[src/rtl/operand_stack.sv]
// Operand stack for the bytecode datapath: TOS/NOS in registers, deeper entries in an array.
// Latency: one command per clk, new state visible the cycle after; operand_a/operand_b are combinational from registers.
// Backpressure: none; illegal commands (underflow/overflow) are dropped and raise a sticky err.
module operand_stack #(
    parameter int DEPTH = 16,
    parameter int CW    = $clog2(DEPTH + 1)
) (
    input  logic          clk,
    input  logic          rst,
    input  logic [2:0]    cmd,
    input  logic          unary,
    input  logic [31:0]   data_in,
    input  logic [31:0]   result_in,
    output logic [31:0]   operand_a,
    output logic [31:0]   operand_b,
    output logic [31:0]   tos,
    output logic [CW-1:0] count,
    output logic          empty,
    output logic          full,
    output logic          err
);

    // Command encodings
    localparam logic [2:0] CMD_NOP   = 3'b000;
    localparam logic [2:0] CMD_PUSH  = 3'b001;
    localparam logic [2:0] CMD_POP   = 3'b010;
    localparam logic [2:0] CMD_BINOP = 3'b011;
    localparam logic [2:0] CMD_UNOP  = 3'b100;
    localparam logic [2:0] CMD_DUP   = 3'b101;
    localparam logic [2:0] CMD_SWAP  = 3'b110;

    // Count constants at the count width, so all compares stay width-matched
    localparam logic [CW-1:0] C0   = '0;
    localparam logic [CW-1:0] C1   = CW'(1);
    localparam logic [CW-1:0] C2   = CW'(2);
    localparam logic [CW-1:0] CMAX = CW'(DEPTH);

    // Entries below NOS: the array holds at most DEPTH-2 values
    localparam int NDEEP = DEPTH - 2;

    logic [31:0]   tos_q;
    logic [31:0]   nos_q;
    logic [CW-1:0] count_q;
    logic          err_q;
    logic [31:0]   deep_q [NDEEP];

    logic [31:0]   tos_d;
    logic [31:0]   nos_d;
    logic [CW-1:0] count_d;
    logic          err_set;
    logic          spill;       // NOS moves down into the array (push-like)
    logic          fill;        // top array entry moves up into NOS (pop-like)
    logic [31:0]   deep_top;    // array entry directly below NOS, 0 if none
    logic          is_empty;
    logic          is_full;

    assign is_empty = (count_q == C0);
    assign is_full  = (count_q == CMAX);

    // Select the array entry just below NOS; stays 0 when count < 3 so refills clear NOS
    always_comb begin
        deep_top = '0;
        for (int i = 0; i < NDEEP; i++) begin
            if (count_q == CW'(i + 3)) begin
                deep_top = deep_q[i];
            end
        end
    end

    // Decode the command into next-state values; illegal commands keep state and flag err
    always_comb begin
        tos_d   = tos_q;
        nos_d   = nos_q;
        count_d = count_q;
        err_set = 1'b0;
        spill   = 1'b0;
        fill    = 1'b0;
        case (cmd)
            CMD_PUSH: begin
                if (!is_full) begin
                    tos_d   = data_in;
                    nos_d   = tos_q;
                    spill   = (count_q >= C2);
                    count_d = count_q + C1;
                end else begin
                    err_set = 1'b1;
                end
            end
            CMD_POP: begin
                if (!is_empty) begin
                    tos_d   = nos_q;
                    nos_d   = deep_top;
                    fill    = 1'b1;
                    count_d = count_q - C1;
                end else begin
                    err_set = 1'b1;
                end
            end
            CMD_BINOP: begin
                // value1 = NOS, value2 = TOS; both consumed, result replaces them
                if (count_q >= C2) begin
                    tos_d   = result_in;
                    nos_d   = deep_top;
                    fill    = 1'b1;
                    count_d = count_q - C1;
                end else begin
                    err_set = 1'b1;
                end
            end
            CMD_UNOP: begin
                if (!is_empty) begin
                    tos_d = result_in;
                end else begin
                    err_set = 1'b1;
                end
            end
            CMD_DUP: begin
                if (!is_empty && !is_full) begin
                    nos_d   = tos_q;
                    spill   = (count_q >= C2);
                    count_d = count_q + C1;
                end else begin
                    err_set = 1'b1;
                end
            end
            CMD_SWAP: begin
                if (count_q >= C2) begin
                    tos_d = nos_q;
                    nos_d = tos_q;
                end else begin
                    err_set = 1'b1;
                end
            end
            CMD_NOP: begin
            end
            default: begin
                // reserved encoding behaves as NOP
            end
        endcase
    end

    // TOS/NOS/count registers and the sticky error flag
    always_ff @(posedge clk or posedge rst) begin
        if (rst) begin
            tos_q   <= '0;
            nos_q   <= '0;
            count_q <= '0;
            err_q   <= 1'b0;
        end else begin
            tos_q   <= tos_d;
            nos_q   <= nos_d;
            count_q <= count_d;
            if (err_set) begin
                err_q <= 1'b1;
            end
        end
    end

    // Deep array: spill NOS into slot count-2, clear slot count-3 when it is pulled up
    always_ff @(posedge clk or posedge rst) begin
        if (rst) begin
            for (int i = 0; i < NDEEP; i++) begin
                deep_q[i] <= '0;
            end
        end else begin
            for (int i = 0; i < NDEEP; i++) begin
                if (spill && (count_q == CW'(i + 2))) begin
                    deep_q[i] <= nos_q;
                end else if (fill && (count_q == CW'(i + 3))) begin
                    deep_q[i] <= '0;
                end
            end
        end
    end

    // ALU operand routing and status outputs
    always_comb begin
        operand_a = unary ? tos_q : nos_q;
        operand_b = tos_q;
        tos       = tos_q;
        count     = count_q;
        empty     = is_empty;
        full      = is_full;
        err       = err_q;
    end

endmodule

[config.mk]
export PLATFORM = ihp-sg13g2
export DESIGN_NAME = operand_stack
export DESIGN_NICKNAME = d
export VERILOG_FILES = /design/src/rtl/operand_stack.sv
export SDC_FILE = /design/constraint.sdc
export NUM_CORES = 1
export LEC_CHECK = 0
export ABC_AREA = 1
export BUFFER_PORTS_ARGS = -buffer_cell sg13g2_buf_2
export CAP_MARGIN = 20
export CORE_MARGIN = 20
export CORE_UTILIZATION = 50
export CTS_CLUSTER_SIZE = 6
export DETAILED_ROUTE_END_ITERATION = 8
export GPL_ROUTABILITY_DRIVEN = 0
export PLACE_DENSITY = 0.78
export SLEW_MARGIN = 20
export SYNTH_ARGS = -nofsm -noshare
export SYNTH_HDL_FRONTEND = slang
export SYNTH_SLANG_ARGS = --single-unit
[constraint.sdc]
create_clock -name clk -period 9.1 [get_ports clk]
set_input_delay 0.455 -clock clk [delete_from_list [all_inputs] [get_ports clk]]
set_output_delay 0.455 -clock clk [all_outputs]
set_load 0.02 [all_outputs]
[ihp-sg13g2_excerpts/config.mk]
# Some lines of ihp-sg13g2/config.mk
# The design's config.mk overrides what is set with ?=.
export DONT_USE_CELLS += \
sg13g2_lgcp_1 \
sg13g2_sighold \
sg13g2_slgcp_1 \
sg13g2_dfrbp_2
export MIN_ROUTING_LAYER    ?= Metal2
export MAX_ROUTING_LAYER    ?= Metal5
[ihp-sg13g2_excerpts/tech.lef]
# Some lines of ihp-sg13g2/lef/sg13g2_tech.lef
LAYER Metal2
  TYPE ROUTING ;
  DIRECTION VERTICAL ;
  PITCH 0.48 ;
  WIDTH 0.20 ;
END Metal2
LAYER Metal3
  TYPE ROUTING ;
  DIRECTION HORIZONTAL ;
  PITCH 0.42 ;
  WIDTH 0.20 ;
END Metal3
LAYER Metal4
  TYPE ROUTING ;
  DIRECTION VERTICAL ;
  PITCH 0.48 ;
  WIDTH 0.20 ;
END Metal4
LAYER Metal5
  TYPE ROUTING ;
  DIRECTION HORIZONTAL ;
  PITCH 0.42 ;
  WIDTH 0.20 ;
END Metal5
# Some lines of ihp-sg13g2/lef/sg13g2_stdcell.lef
SITE CoreSite
  CLASS CORE ;
  SIZE 0.48 BY 3.78 ;
END CoreSite
[ihp-sg13g2_excerpts/setRC.tcl]
# Some lines of ihp-sg13g2/setRC.tcl
# kohm/um and pF/um, for estimates until the routed wires are extracted.
set_layer_rc -layer Metal2 -resistance 2.53519E-03 -capacitance 1.69121E-04
set_layer_rc -layer Metal3 -resistance 1.54329E-03 -capacitance 1.82832E-04
set_layer_rc -layer Metal4 -resistance 6.31424E-04 -capacitance 1.66454E-04
set_layer_rc -layer Metal5 -resistance 6.84051E-04 -capacitance 8.57431E-05
set_wire_rc -signal -resistance 2.07259E-03 -capacitance 1.73072E-04
set_wire_rc -clock -resistance 2.48603E-03 -capacitance 1.44812E-04
[ihp-sg13g2_excerpts/cells.lib]
/* An excerpt, not the whole library; the values are those that the flow read. It holds, for a
   selection of cell families, the type with the most total area after synthesis of run 1. Some
   cells of the worst setup path after layout of run 1 are included. Delay tables are given for some
   arcs of that path. The other tables are samples, cut to their first index points. Other cells,
   attributes and tables are omitted. */
/* ihp-sg13g2/lib/sg13g2_stdcell_typ_1p20V_25C.lib */
library (sg13g2_stdcell_typ_1p20V_25C) {
  delay_model : table_lookup;
  capacitive_load_unit (1,pf);
  leakage_power_unit : "1pW";
  time_unit : "1ns";
  voltage_unit : "1V";
  nom_temperature : 25;
  nom_voltage : 1.2;
  operating_conditions (sg13g2_stdcell_typ_1p20V_25C) {
    process : 1;
    temperature : 25;
    voltage : 1.2;
  }
  lu_table_template (TIMING_DELAY_7x7ds1) {
    variable_1 : input_net_transition;
    variable_2 : total_output_net_capacitance;
  }
  power_lut_template (passive_POWER_7x1ds1) {
    variable_1 : input_transition_time;
  }
  cell (sg13g2_dfrbpq_1) {
    area : 48.9888;
    cell_leakage_power : 510.516;
    pin (Q) {
      direction : "output";
      function : "IQ";
    }
    pin (CLK) {
      direction : "input";
      capacitance : 0.00276968;
      internal_power () {
        rise_power (passive_POWER_7x1ds1) {
          index_1 ("0.0186, 0.0966, 0.174");
          values ( \
            "0.0110468, 0.0106605, 0.0106869" \
          );
        }
      }
    }
    pin (D) {
      direction : "input";
      capacitance : 0.00141962;
    }
    pin (RESET_B) {
      direction : "input";
      capacitance : 0.00508666;
    }
    ff (IQ,IQN) {
      clear : "RESET_B'";
      clocked_on : "CLK";
      next_state : "D";
    }
  }
  cell (sg13g2_nand2_1) {
    area : 7.2576;
    pin (Y) {
      direction : "output";
      function : "!(A*B)";
      timing () {
        related_pin : "B";
        timing_sense : negative_unate;
        timing_type : combinational;
        cell_fall (TIMING_DELAY_7x7ds1) {
          index_1 ("0.0186, 0.0966, 0.174, 0.3294, 0.6408, 1.263, 2.5074");
          index_2 ("0.001, 0.0234, 0.039, 0.0648, 0.108, 0.18, 0.3");
          values ( \
            "0.0350609, 0.128175, 0.191859, 0.297118, 0.473446, 0.766725, 1.25585", \
            "0.0596944, 0.16506, 0.229528, 0.335047, 0.5114, 0.805367, 1.2942", \
            "0.0739712, 0.196359, 0.264002, 0.370969, 0.547623, 0.84148, 1.33094", \
            "0.0923331, 0.247586, 0.323694, 0.43819, 0.618674, 0.913244, 1.40263", \
            "0.116725, 0.327295, 0.421046, 0.55329, 0.750662, 1.05624, 1.54838", \
            "0.151386, 0.445147, 0.56843, 0.735453, 0.970356, 1.31214, 1.83084", \
            "0.202186, 0.606791, 0.781096, 1.00635, 1.30755, 1.72415, 2.31785" \
          );
        }
      }
    }
    pin (A) {
      direction : "input";
      capacitance : 0.00288593;
    }
    pin (B) {
      direction : "input";
      capacitance : 0.00297812;
    }
  }
  cell (sg13g2_nand3_1) {
    area : 9.072;
    cell_leakage_power : 87.1848;
    pin (Y) {
      direction : "output";
      function : "!(A*B*C)";
    }
    pin (A) {
      direction : "input";
      capacitance : 0.00287977;
    }
    pin (B) {
      direction : "input";
      capacitance : 0.00300949;
    }
    pin (C) {
      direction : "input";
      capacitance : 0.00297917;
    }
  }
  cell (sg13g2_nor2_1) {
    area : 7.2576;
    cell_leakage_power : 82.9235;
    pin (Y) {
      direction : "output";
      function : "!(A+B)";
      timing () {
        related_pin : "A";
        timing_sense : negative_unate;
        timing_type : combinational;
        cell_rise (TIMING_DELAY_7x7ds1) {
          index_1 ("0.0186, 0.0966, 0.174, 0.3294, 0.6408, 1.263, 2.5074");
          index_2 ("0.001, 0.0234, 0.039, 0.0648, 0.108, 0.18, 0.3");
          values ( \
            "0.0419479, 0.172917, 0.262696, 0.410879, 0.65908, 1.07259, 1.76256", \
            "0.0656106, 0.20404, 0.294121, 0.442904, 0.691418, 1.10509, 1.79543", \
            "0.078468, 0.231196, 0.322426, 0.471306, 0.720053, 1.13415, 1.82326", \
            "0.0942048, 0.278964, 0.376611, 0.528871, 0.778382, 1.19248, 1.88214", \
            "0.113173, 0.354733, 0.468592, 0.635964, 0.89528, 1.31255, 2.0027", \
            "0.138483, 0.462657, 0.607311, 0.806095, 1.09842, 1.54006, 2.23976", \
            "0.171975, 0.607649, 0.801928, 1.06065, 1.41535, 1.92632, 2.68189" \
          );
        }
      }
    }
    pin (A) {
      direction : "input";
      capacitance : 0.00304068;
    }
    pin (B) {
      direction : "input";
      capacitance : 0.00291906;
    }
  }
  cell (sg13g2_o21ai_1) {
    area : 9.072;
    cell_leakage_power : 126.64;
    pin (Y) {
      direction : "output";
      function : "!((A1+A2)*B1)";
    }
    pin (A1) {
      direction : "input";
      capacitance : 0.00337155;
    }
    pin (A2) {
      direction : "input";
      capacitance : 0.0033406;
    }
    pin (B1) {
      direction : "input";
      capacitance : 0.00320963;
    }
  }
}
=== Cells and area after synthesis of run 1, for the excerpt's cell types ===
{| class="wikitable"
|+ Cells by type
! cell type !! count !! total area (um2)
|-
| dfrbpq_1 || 518 || 25,376.2
|-
| o21ai_1 || 546 || 4,953.3
|-
| nand3_1 || 524 || 4,753.7
|-
| nand2_1 || 381 || 2,765.1
|-
| nor2_1 || 289 || 2,097.4
|-
| types not in the excerpt (22) || 1,100 || 10,663.2
|-
| all cells || 3,358 || 50,609.0
|}

=== Cell delays on the worst setup path of the routed design of run 1 ===
Loads are pin plus wire capacitance. Wire resistance can move a delay away from a plain table lookup.

* Path type: register to register
* Launch clock arrival: 0.3274 ns

{| class="wikitable"
|+ Arc by arc
! cell type !! pins !! edge in and out !! wire delay to the input (ns) !! input transition (ns) !! load capacitance (pF) !! cell delay (ns)
|-
| dfrbpq_1 || CLK to Q || rise to rise || 0.0000 || 0.0223 || 0.0372 || 0.2617
|-
| nand2_1 || A to Y || rise to fall || 0.0002 || 0.1560 || 0.0419 || 0.2725
|-
| buf_1 || A to X || fall to fall || 0.0008 || 0.2505 || 0.0305 || 0.1945
|-
| buf_1 || A to X || fall to fall || 0.0003 || 0.1022 || 0.0484 || 0.1991
|-
| inv_4 || A to Y || fall to rise || 0.0005 || 0.1544 || 0.0181 || 0.0576
|-
| buf_1 || A to X || rise to rise || 0.0002 || 0.0462 || 0.0547 || 0.2135
|-
| nand2_1 || B to Y || rise to fall || 0.0005 || 0.2271 || 0.0635 || 0.3868
|-
| nor2_1 || A to Y || fall to rise || 0.0009 || 0.3868 || 0.0055 || 0.1372
|-
| inv_1 || A to Y || rise to fall || 0.0001 || 0.1037 || 0.0156 || 0.0930
|-
| buf_1 || A to X || fall to fall || 0.0002 || 0.0714 || 0.0719 || 0.2371
|-
| buf_1 || A to X || fall to fall || 0.0011 || 0.2260 || 0.0496 || 0.2314
|-
| buf_1 || A to X || fall to fall || 0.0021 || 0.1593 || 0.0405 || 0.1974
|-
| nand3_1 || C to Y || fall to rise || 0.0008 || 0.1312 || 0.0040 || 0.0812
|-
| o21ai_1 || B1 to Y || rise to fall || 0.0000 || 0.0627 || 0.0038 || 0.0552
|}

* Arrival time: 2.9533 ns
* Required time: 9.2937 ns
* Setup slack: 6.3405 ns

==> impl_metrics.py, run 1 <==
metrics = {
    "setup_path": {
        "crit_type": "reg -> reg",
        "crit_path_max_fanout": 8,
        "critPathRequiredTime_ps": 9290,
        "cp-end-kind": "flop",
        "start_kind": "flop",
        "path_cells": "nand2_1 -> buf_1 -> buf_1 -> inv_4 -> buf_1 -> nand2_1 -> nor2_1 -> inv_1 -> buf_1 -> buf_1 -> buf_1 -> nand3_1 -> o21ai_1",
        "crit_top_cell": "buf_1",
        "critPathBufInv": 8,
        "r2r-start": "count[2]",
        "cp_top_family": "buffers and inverters",
        "max_stage_delay_ps": 390,
        "startpoint": "count[2]",
        "crit_slowest_cell": "nand2_1",
        "worstPathArrival_ps": 2950,
    },
    "cells_and_area": {
        "post-route-cell-area_sq_um": 56340,
        "fill_cells": 5207,
        "drive_gt1_share_pct": 9.923,
        "n_antenna_cell": 0,
        "syn2layout_area_growth_pct": 11.31,
        "final_nets": 3841,
        "instances_no_fill": 3779,
    },
    "cts": {
        "post_cts.repair.setup_buffers": 0,
        "cts_made_buffers": 104,
        "cts_resized": 0,
        "clk_pin_slew_ps": 20,
        "root_buffer": "buf_16",
        "cts_tree": "built",
        "cts.path.max_buffers": 3,
        "cts_hold_buf": 0,
        "clock_tree.htree_level_count": 4,
        "clk_latency_ps": 330,
        "cts_sinks": 518,
    },
    "floorplan": {
        "io_pins": 174,
        "die_area_sq_um": 128300,
        "initial_core_util_pct": 50.76,
        "fp.dieH_um": 358.1,
        "die_w_um": 358.1,
        "coreArea_sq_um": 99690,
        "well_tap_count": 0,
        "rows": 83,
    },
    "synth": {
        "syn_avg_cell_area_sq_um": 15.07,
        "synth_common_cells": "o21ai_1 (546), nand3_1 (524), dfrbpq_1 (518)",
        "ys.flop_type": "dfrbpq_1",
        "synth_seq_area_share_pct": 50.14,
        "synth.distinct_cells": 27,
        "ys_seq_elements": 518,
        "yosysTopAreaCellShare_pct": 50.14,
        "synthTopCellsByArea": "dfrbpq_1 (50%), o21ai_1 (9.8%), nand3_1 (9.4%)",
        "yosysMostFrequentCell": "o21ai_1",
        "syn_inst": 3358,
        "syn_area_sq_um": 50610,
        "synth_warnings": 1,
        "synth_fp_nets": 3428,
        "synth_top_area_cell": "dfrbpq_1",
    },
    "drt": {
        "drt-wirelength-per-cell_um": 35.64,
        "antenna_violating_nets_post_route": 0,
        "viasPerCell": 6.960,
        "wl_um": 134700,
        "vias": 26300,
        "dr.first_iter.drc_count": 2052,
        "first_pass_iters": 5,
        "drc_errors": 0,
    },
    "run": {
        "maxCapViolCount": 0,
    },
    "sta": {
        "fanout_violations": 1,
        "final.setup.tns_ps": 0,
        "fmax_mhz": 362.4,
        "skew_ps": 9.338,
        "hold_viol": 0,
        "relSlewSlack_pct": 67.17,
        "worst_pin_slew_ps": 823.2,
        "setup_violations": 0,
        "fin_crit_ps": 2760,
        "rsz0062_at_grt": "no",
        "finalMaxSlewViolations": 0,
        "whs_ps": 291.0,
        "finalCritPeriodShare_pct": 30.32,
    },
    "global_routing": {
        "grt_pass1_vias": 25100,
        "grt_pass1_wl_um": 196600,
        "antenna_found_initial": 0,
        "grt_overflow": 0,
        "track_usage_pct": 13.35,
        "grt_max_degree": 17,
    },
    "power_and_ir_drop": {
        "p_leak_uw": 3.086,
        "power.total_uw": 8881,
        "ir_drop_uv": 3526,
        "power.density_nw_per_um2": 157.6,
    },
    "run_status": {
        "violations": "max-fanout violations",
        "run_status": "finished, violations left",
    },
    "placed_design": {
        "place_area_sq_um": 51200,
        "io_buffers": 173,
        "place_hpwl_um": 100600,
        "place_inst": 3665,
    },
    "worst_hold_path": {
        "worstHoldStart": "deep_q[94]",
        "hold_class": "reg -> reg",
    },
}
## flip-flops by register name (all words and copies together) (netlist names)
register	cells
count	5
err	1
deep_q	448
nos_q	32
operand_b	32
## final cells by class
cell class	count	area, sq um	area share [%]
clock buffer	113	5126	9.099
clock inverter	1	10.89	0.01932
inverter	240	1354	2.403
multi-input combinational	2250	19390	34.41
sequential	518	25380	45.04
timing repair buffer	657	5082	9.021
## cells in the final DEF (no fill, tap or decap), types with 5 or more instances in the layout
cell type	instances
nor2b_1	150
nand3_1	524
inv_4	7
nand2_2	55
dfrbpq_1	518
inv_2	8
buf_1	484
buf_2	173
nand2_1	381
buf_16	113
o21ai_1	546
nand4_1	5
a21oi_1	56
inv_1	226
nor2_1	289
nor2_2	15
nor3_1	213
## kinds of logic (layout without fill, tap and decap cells)
kind of cell,Yosys count,in the layout,share of synthesized area [%]
flip-flops,518,518,50.14
XOR/XNOR,4,4,0.1147
AND/OR/NAND/NOR,1642,1642,27.35
AO/OA/AOI/OAI,604,604,10.84
buffers and inverters,590,1011,11.55
## stage by stage
stage | util, % | setup slack (ps)
detailed placement | 51.36 | 6377
finish | 56.51 | 6340
CTS | 56.51 | 6450
global placement | 51.36 | 6426
floorplan | - | 4062
global route | 56.51 | 6224
## metal layers
| metal | track usage [%] | wire length (um) |
|---|---|---|
| Metal5 | 0.06137 | 429 |
| Metal4 | 0.7845 | 11040 |
| Metal3 | 22.46 | 61950 |
| Metal2 | 30.97 | 61250 |
## worst register-to-register path, stage by stage, from the launching register on
cell      delay, ps
dfrbpq_1        260
nand2_1         270
buf_1           200
buf_1           200
inv_4            60
buf_1           210
nand2_1         390
nor2_1          140
inv_1            90
buf_1           240
buf_1           230
buf_1           200
nand3_1          80
o21ai_1          60
## power breakdown
part	switching [uW]	internal, uW
sequential	313	4240
clock	796	1800
combinational	1170	563
total	2270	6600
## final timing paths
check,end,slack [ps],cells after the start
max in group asynchronous,deep_q[59],6750,9
hold reg to reg,deep_q[94],290,2
setup reg to reg,deep_q[88],6340,13
min in group asynchronous,deep_q[352],600,3
setup / recovery,deep_q[88],6340,13
hold / removal,deep_q[94],290,2
No activity file was read; power rests on OpenSTA's default activity.
==> inputs of run 2 (changes only) <==
ABC_AREA = 0   (was 1)
PLACE_DENSITY = 0.79   (was 0.78)
clock period = 2.45 ns   (was 9.1 ns; I/O delays follow)
==> impl_metrics.py, run 2 <==
metrics = {
    "synth": {
        "synth_common_cells": "a22oi_1 (568), dfrbpq_1 (518), inv_1 (429)",
        "ys.flop_type": "dfrbpq_1",
        "synthTopCellsByArea": "dfrbpq_1 (52%), a22oi_1 (13%), inv_1 (4.8%)",
        "syn_avg_cell_area_sq_um": 17.26,
        "ys_seq_elements": 518,
        "syn_area_sq_um": 48960,
        "synth_compound_area_share_pct": 18.43,
        "yosysTopAreaCellShare_pct": 51.86,
        "synth_comb_area_leader": "compound AO/OA/AOI/OAI gates",
        "yosysMostFrequentCell": "a22oi_1",
        "syn_inst": 2836,
        "synth_xor_area_share_pct": 0.1483,
        "synth_warnings": 1,
        "synth_top_area_cell": "dfrbpq_1",
        "synth_fp_nets": 2906,
        "synth_seq_area_share_pct": 51.86,
        "synth-simple-area-share_pct": 9.918,
        "synthMuxAreaShare_pct": 4.946,
        "synth.distinct_cells": 39,
    },
    "drt": {
        "drt-wirelength-per-cell_um": 41.61,
        "first_pass_iters": 5,
        "antenna_violating_nets_post_route": 0,
        "wl_um": 135300,
        "viasPerCell": 7.697,
        "vias": 25020,
        "drc_errors": 0,
        "dr.first_iter.drc_count": 2386,
    },
    "sta": {
        "finalMaxSlewViolations": 0,
        "setup_violations": 0,
        "fin_crit_ps": 2320,
        "hold_viol": 0,
        "worst_pin_slew_ps": 933.7,
        "fmax_mhz": 431.1,
        "finalCritPeriodShare_pct": 94.68,
        "rsz0062_at_grt": "no",
        "fin_ws_ps": 130.2,
        "skew_ps": 9.553,
        "fanout_violations": 1,
        "relSlewSlack_pct": 62.76,
        "final.setup.tns_ps": 0,
    },
    "setup_path": {
        "r2r_cells": 7,
        "endpoint": "deep_q[102]",
        "cp_top_family": "compound AO/OA/AOI/OAI gates",
        "startpoint": "count[3]",
        "r2r-end": "deep_q[102]",
        "worstPathArrival_ps": 2530,
        "rrSetupSlack_ps": 130,
        "start_kind": "flop",
        "path_cells": "buf_1 -> nor4_2 -> a21oi_2 -> a21oi_1 -> buf_1 -> a22oi_1 -> inv_1",
        "crit_type": "reg -> reg",
        "max_stage_delay_ps": 670,
        "critPathBufInv": 3,
        "critPathRequiredTime_ps": 2660,
        "crit_path_max_fanout": 8,
        "r2r-start": "count[3]",
        "cp-end-kind": "flop",
        "crit_cells": 7,
        "crit_top_cell": "buf_1",
        "crit_slowest_cell": "a21oi_1",
    },
    "floorplan": {
        "die_area_sq_um": 124500,
        "initial_core_util_pct": 50.55,
        "well_tap_count": 0,
        "rows": 82,
        "io_pins": 174,
        "fp.dieH_um": 352.9,
        "coreArea_sq_um": 96860,
        "die_w_um": 352.9,
    },
    "cells_and_area": {
        "syn2layout_area_growth_pct": 11.35,
        "layout_common_cells": "a22oi_1 (568), dfrbpq_1 (518), buf_1 (458), inv_1 (428), buf_2 (200)",
        "final_nets": 3313,
        "post-route-cell-area_sq_um": 54510,
        "instances_no_fill": 3251,
        "n_antenna_cell": 0,
        "fin_util_pct": 56.28,
        "final_common_cell": "a22oi_1",
        "largest_reg_flops": 448,
        "drive_gt1_share_pct": 10.95,
        "largest_register": "deep_q",
        "fill_cells": 4918,
    },
    "global_routing": {
        "grt_overflow": 0,
        "grt_pass1_wl_um": 196000,
        "metal4_usage_pct": 2.344,
        "globalRoutemetal2Util_pct": 31.52,
        "grt_pass1_vias": 23890,
        "antenna_found_initial": 0,
        "use_metal3_pct": 21.62,
        "track_usage_pct": 13.67,
        "busiest_layer": "Metal2",
        "grt_max_degree": 17,
    },
    "cts": {
        "post_cts.repair.setup_buffers": 0,
        "clk_pin_slew_ps": 20,
        "clock_tree.htree_level_count": 4,
        "cts_made_buffers": 104,
        "cts_sinks": 518,
        "cts_hold_buf": 0,
        "root_buffer": "buf_16",
        "cts.path.max_buffers": 3,
        "clk_latency_ps": 330,
        "cts_tree": "built",
        "cts_resized": 0,
    },
    "placed_design": {
        "place_inst": 3137,
        "place_hpwl_um": 99710,
        "io_buffers": 173,
        "place_area_sq_um": 49380,
        "pre_cts_slack_ps": 280.2,
    },
    "power_and_ir_drop": {
        "p_switching_uw": 9074,
        "p_leak_uw": 3.050,
        "power.density_nw_per_um2": 625.9,
        "power_switching_share_pct": 26.59,
        "power_frac_seq_pct": 50.3,
        "ir_drop_uv": 21380,
        "power_frac_comb_pct": 21.6,
        "p_int_uw": 25040,
        "clockPowerShare_pct": 28.1,
    },
    "worst_hold_path": {
        "hold_class": "in -> reg",
        "worstHoldStart": "result_in[15]",
    },
    "run": {
        "maxCapViolCount": 0,
    },
    "run_status": {
        "run_status": "finished, violations left",
        "violations": "max-fanout violations",
    },
}
==> run 2: cell families after synthesis <==
logic type	count (synthesis)
and+or+nand+nor	541
xor gates and xnor gates	5
AOI/OAI and AO/OA	848
DFF	518
muxes	129
buffers and inverters	795
==> run 2: cell type report <==
type / count / area, sq um / share of cell area [%]
inverters: 431 / 2362 / 4.334
flip-flops and latches: 518 / 25380 / 46.55
clock inverters: 1 / 10.89 / 0.01997
repair buffers: 665 / 5249 / 9.629
clock buffers: 113 / 5126 / 9.403
multi-input cells: 1523 / 16390 / 30.06
==> run 2: power groups by stage <==
stage | clock network [uW] | logic, uW | registers (uW)
final | 9590 | 7360 | 17200
after global routing | 9810 | 7900 | 17400
after global placement | 0 | 6880 | 17100
after floorplan | 0 | 5320 | 16600
after detailed placement | 0 | 7040 | 17200
after CTS | 9500 | 7160 | 17100
==> run 2: how the worst min path moves through the flow <==
stage	end	cells after the start	slack, ps
after floorplan	deep_q[132]	2	280
after global placement	deep_q[414]	2	290
after detailed placement	deep_q[132]	2	290
after CTS	operand_b[29]	5	60
after global routing	deep_q[231]	3	70
final	operand_b[15]	5	120
==> run 2: through the flow <==
stage / hold WS (ps) / total power, uW
after floorplan: 276.6 / 21910
after CTS: 58.25 / 33780
after global routing: 72.79 / 35060
after detailed placement: 290.2 / 24190
after global placement: 287.1 / 23970
final: 115.4 / 34120
==> run 2: layer usage <==
metal	vias up	wire [um]	part of all wire [%]
Metal5	-	1702	1.3
Metal4	128	16870	12
Metal3	1951	59760	44
Metal2	11880	56940	42
Metal1	11070	-	-
==> run 2: tightest hold or removal path, cell delays in order <==
cell	delay, ps
buf_2	60
o21ai_1	90
nor4_1	30
a21oi_1	40
a221oi_1	60
==> inputs of run 3 (changes only) <==
==> constraint.sdc (replaced) <==
create_clock -name clk -period 2.45 [get_ports clk]
set_input_delay 0.1225 -clock clk [delete_from_list [all_inputs] [get_ports clk]]
set_output_delay 0.1225 -clock clk [all_outputs]
set_load 0.01 [all_outputs]
==> impl_metrics.py, run 3 (same netlist as run 2, synthesis figures left out) <==
metrics = {
    "sta": {
        "fin_crit_ps": 2273,
        "fin_ws_ps": 176.9,
        "whs_ps": 113.2,
        "fmax_mhz": 439.9,
        "relSlewSlack_pct": 65.14,
        "final.setup.tns_ps": 0,
        "worst_pin_slew_ps": 874.2,
        "rsz0062_at_grt": "no",
        "finalMaxSlewViolations": 0,
        "finalCritPeriodShare_pct": 92.78,
        "fanout_violations": 1,
        "skew_ps": 8.493,
        "setup_violations": 0,
        "hold_viol": 0,
    },
    "setup_path": {
        "r2r_cells": 9,
        "worstPathArrival_ps": 2480,
        "start_kind": "flop",
        "crit_path_max_fanout": 8,
        "endpoint": "deep_q[370]",
        "startpoint": "count[2]",
        "r2r-start": "count[2]",
        "crit_type": "reg -> reg",
        "rrSetupSlack_ps": 180,
        "critPathRequiredTime_ps": 2660,
        "cp-end-kind": "flop",
        "r2r-end": "deep_q[370]",
    },
    "cts": {
        "cts_sinks": 518,
        "clock_tree.htree_level_count": 4,
        "clk_latency_ps": 330,
        "cts_resized": 0,
        "post_cts.repair.setup_buffers": 0,
        "clk_pin_slew_ps": 20,
        "cts.path.max_buffers": 3,
        "cts_made_buffers": 104,
        "cts_tree": "built",
        "cts_hold_buf": 0,
        "root_buffer": "buf_16",
    },
    "global_routing": {
        "grt_pass1_vias": 24070,
        "grt_overflow": 0,
        "track_usage_pct": 13.74,
        "antenna_found_initial": 0,
        "grt_max_degree": 17,
        "grt_pass1_wl_um": 197600,
    },
    "floorplan": {
        "fp.dieH_um": 352.9,
        "die_area_sq_um": 124500,
        "io_pins": 174,
        "initial_core_util_pct": 50.55,
        "rows": 82,
        "well_tap_count": 0,
        "coreArea_sq_um": 96860,
        "die_w_um": 352.9,
    },
    "placed_design": {
        "pre_cts_slack_ps": 341.0,
        "place_inst": 3137,
        "io_buffers": 173,
        "place_hpwl_um": 99380,
    },
    "cells_and_area": {
        "final_nets": 3313,
        "final_common_cell": "a22oi_1",
        "drive_gt1_share_pct": 10.95,
        "n_antenna_cell": 0,
        "syn2layout_area_growth_pct": 11.35,
        "instances_no_fill": 3251,
        "largest_reg_flops": 448,
        "multiInputGateArea_sq_um": 16390,
        "fill_cells": 4852,
        "largest_register": "deep_q",
        "layout_common_cells": "a22oi_1 (568), dfrbpq_1 (518), buf_1 (458), inv_1 (428), buf_2 (200)",
        "layout.area.seq_sq_um": 25380,
    },
    "drt": {
        "antenna_violating_nets_post_route": 0,
        "dr.first_iter.drc_count": 2414,
        "viasPerCell": 7.753,
        "drc_errors": 0,
        "first_pass_iters": 5,
        "wl_um": 136300,
        "drt-wirelength-per-cell_um": 41.92,
        "vias": 25200,
    },
    "power_and_ir_drop": {
        "power.density_nw_per_um2": 623.2,
        "power.total_uw": 33970,
        "p_leak_uw": 3.060,
        "ir_drop_uv": 16640,
    },
    "run_status": {
        "violations": "max-fanout violations",
        "run_status": "finished, violations left",
    },
    "run": {
        "maxCapViolCount": 0,
    },
    "worst_hold_path": {
        "hold_class": "in -> reg",
    },
}
[run 3: cell type report]
class	instances	share of cell area, %
Timing Repair Buffer	665	9.629
Sequential cell	518	46.55
Inverter	431	4.334
Clock inverter	1	0.01997
Clock buffer	113	9.403
Multi-Input combinational cell	1523	30.06
[run 3: worst min path at each step]
| stage | startpoint | to | slack [ps] | cells after the start |
|---|---|---|---|---|
| after floorplan | deep_q[132] | deep_q[132] | 280 | 2 |
| after global placement | deep_q[284] | deep_q[284] | 290 | 2 |
| after detailed placement | deep_q[132] | deep_q[132] | 290 | 2 |
| after CTS | result_in[18] | operand_b[18] | 30 | 5 |
| after global routing | result_in[12] | operand_b[12] | 70 | 5 |
| final | result_in[12] | operand_b[12] | 110 | 5 |
[run 3: routing by layer]
metal   up-vias  GRT usage, %  wire length, um
Metal1    11040             -                -
Metal2    12040         32.03            58110
Metal5        -        0.3815             1848
Metal3     1987         21.70            59890
Metal4      134         2.019            16430
[run 3: worst max-delay path, stage by stage (launching register included)]
cell and delay (ps):
dfrbpq_1 240, buf_1 130, nand2b_1 170, buf_1 280, nor2_2 180, nor2b_1 130, a21oi_1 480, buf_1 340
a22oi_1 130, inv_1 50
[run 3: metrics by stage]
step	area (sq um)	utilization, %
after floorplan	48970	-
after global placement	49380	50.98
after detailed placement	49380	50.98
after CTS	54510	56.28
after global routing	54510	56.28
final	54510	56.28
[run 3: power breakdown]
group / internal [uW] / switching, uW
clock: 6680 / 2930
combinational: 2670 / 4530
sequential: 15700 / 1470
total: 25000 / 8930
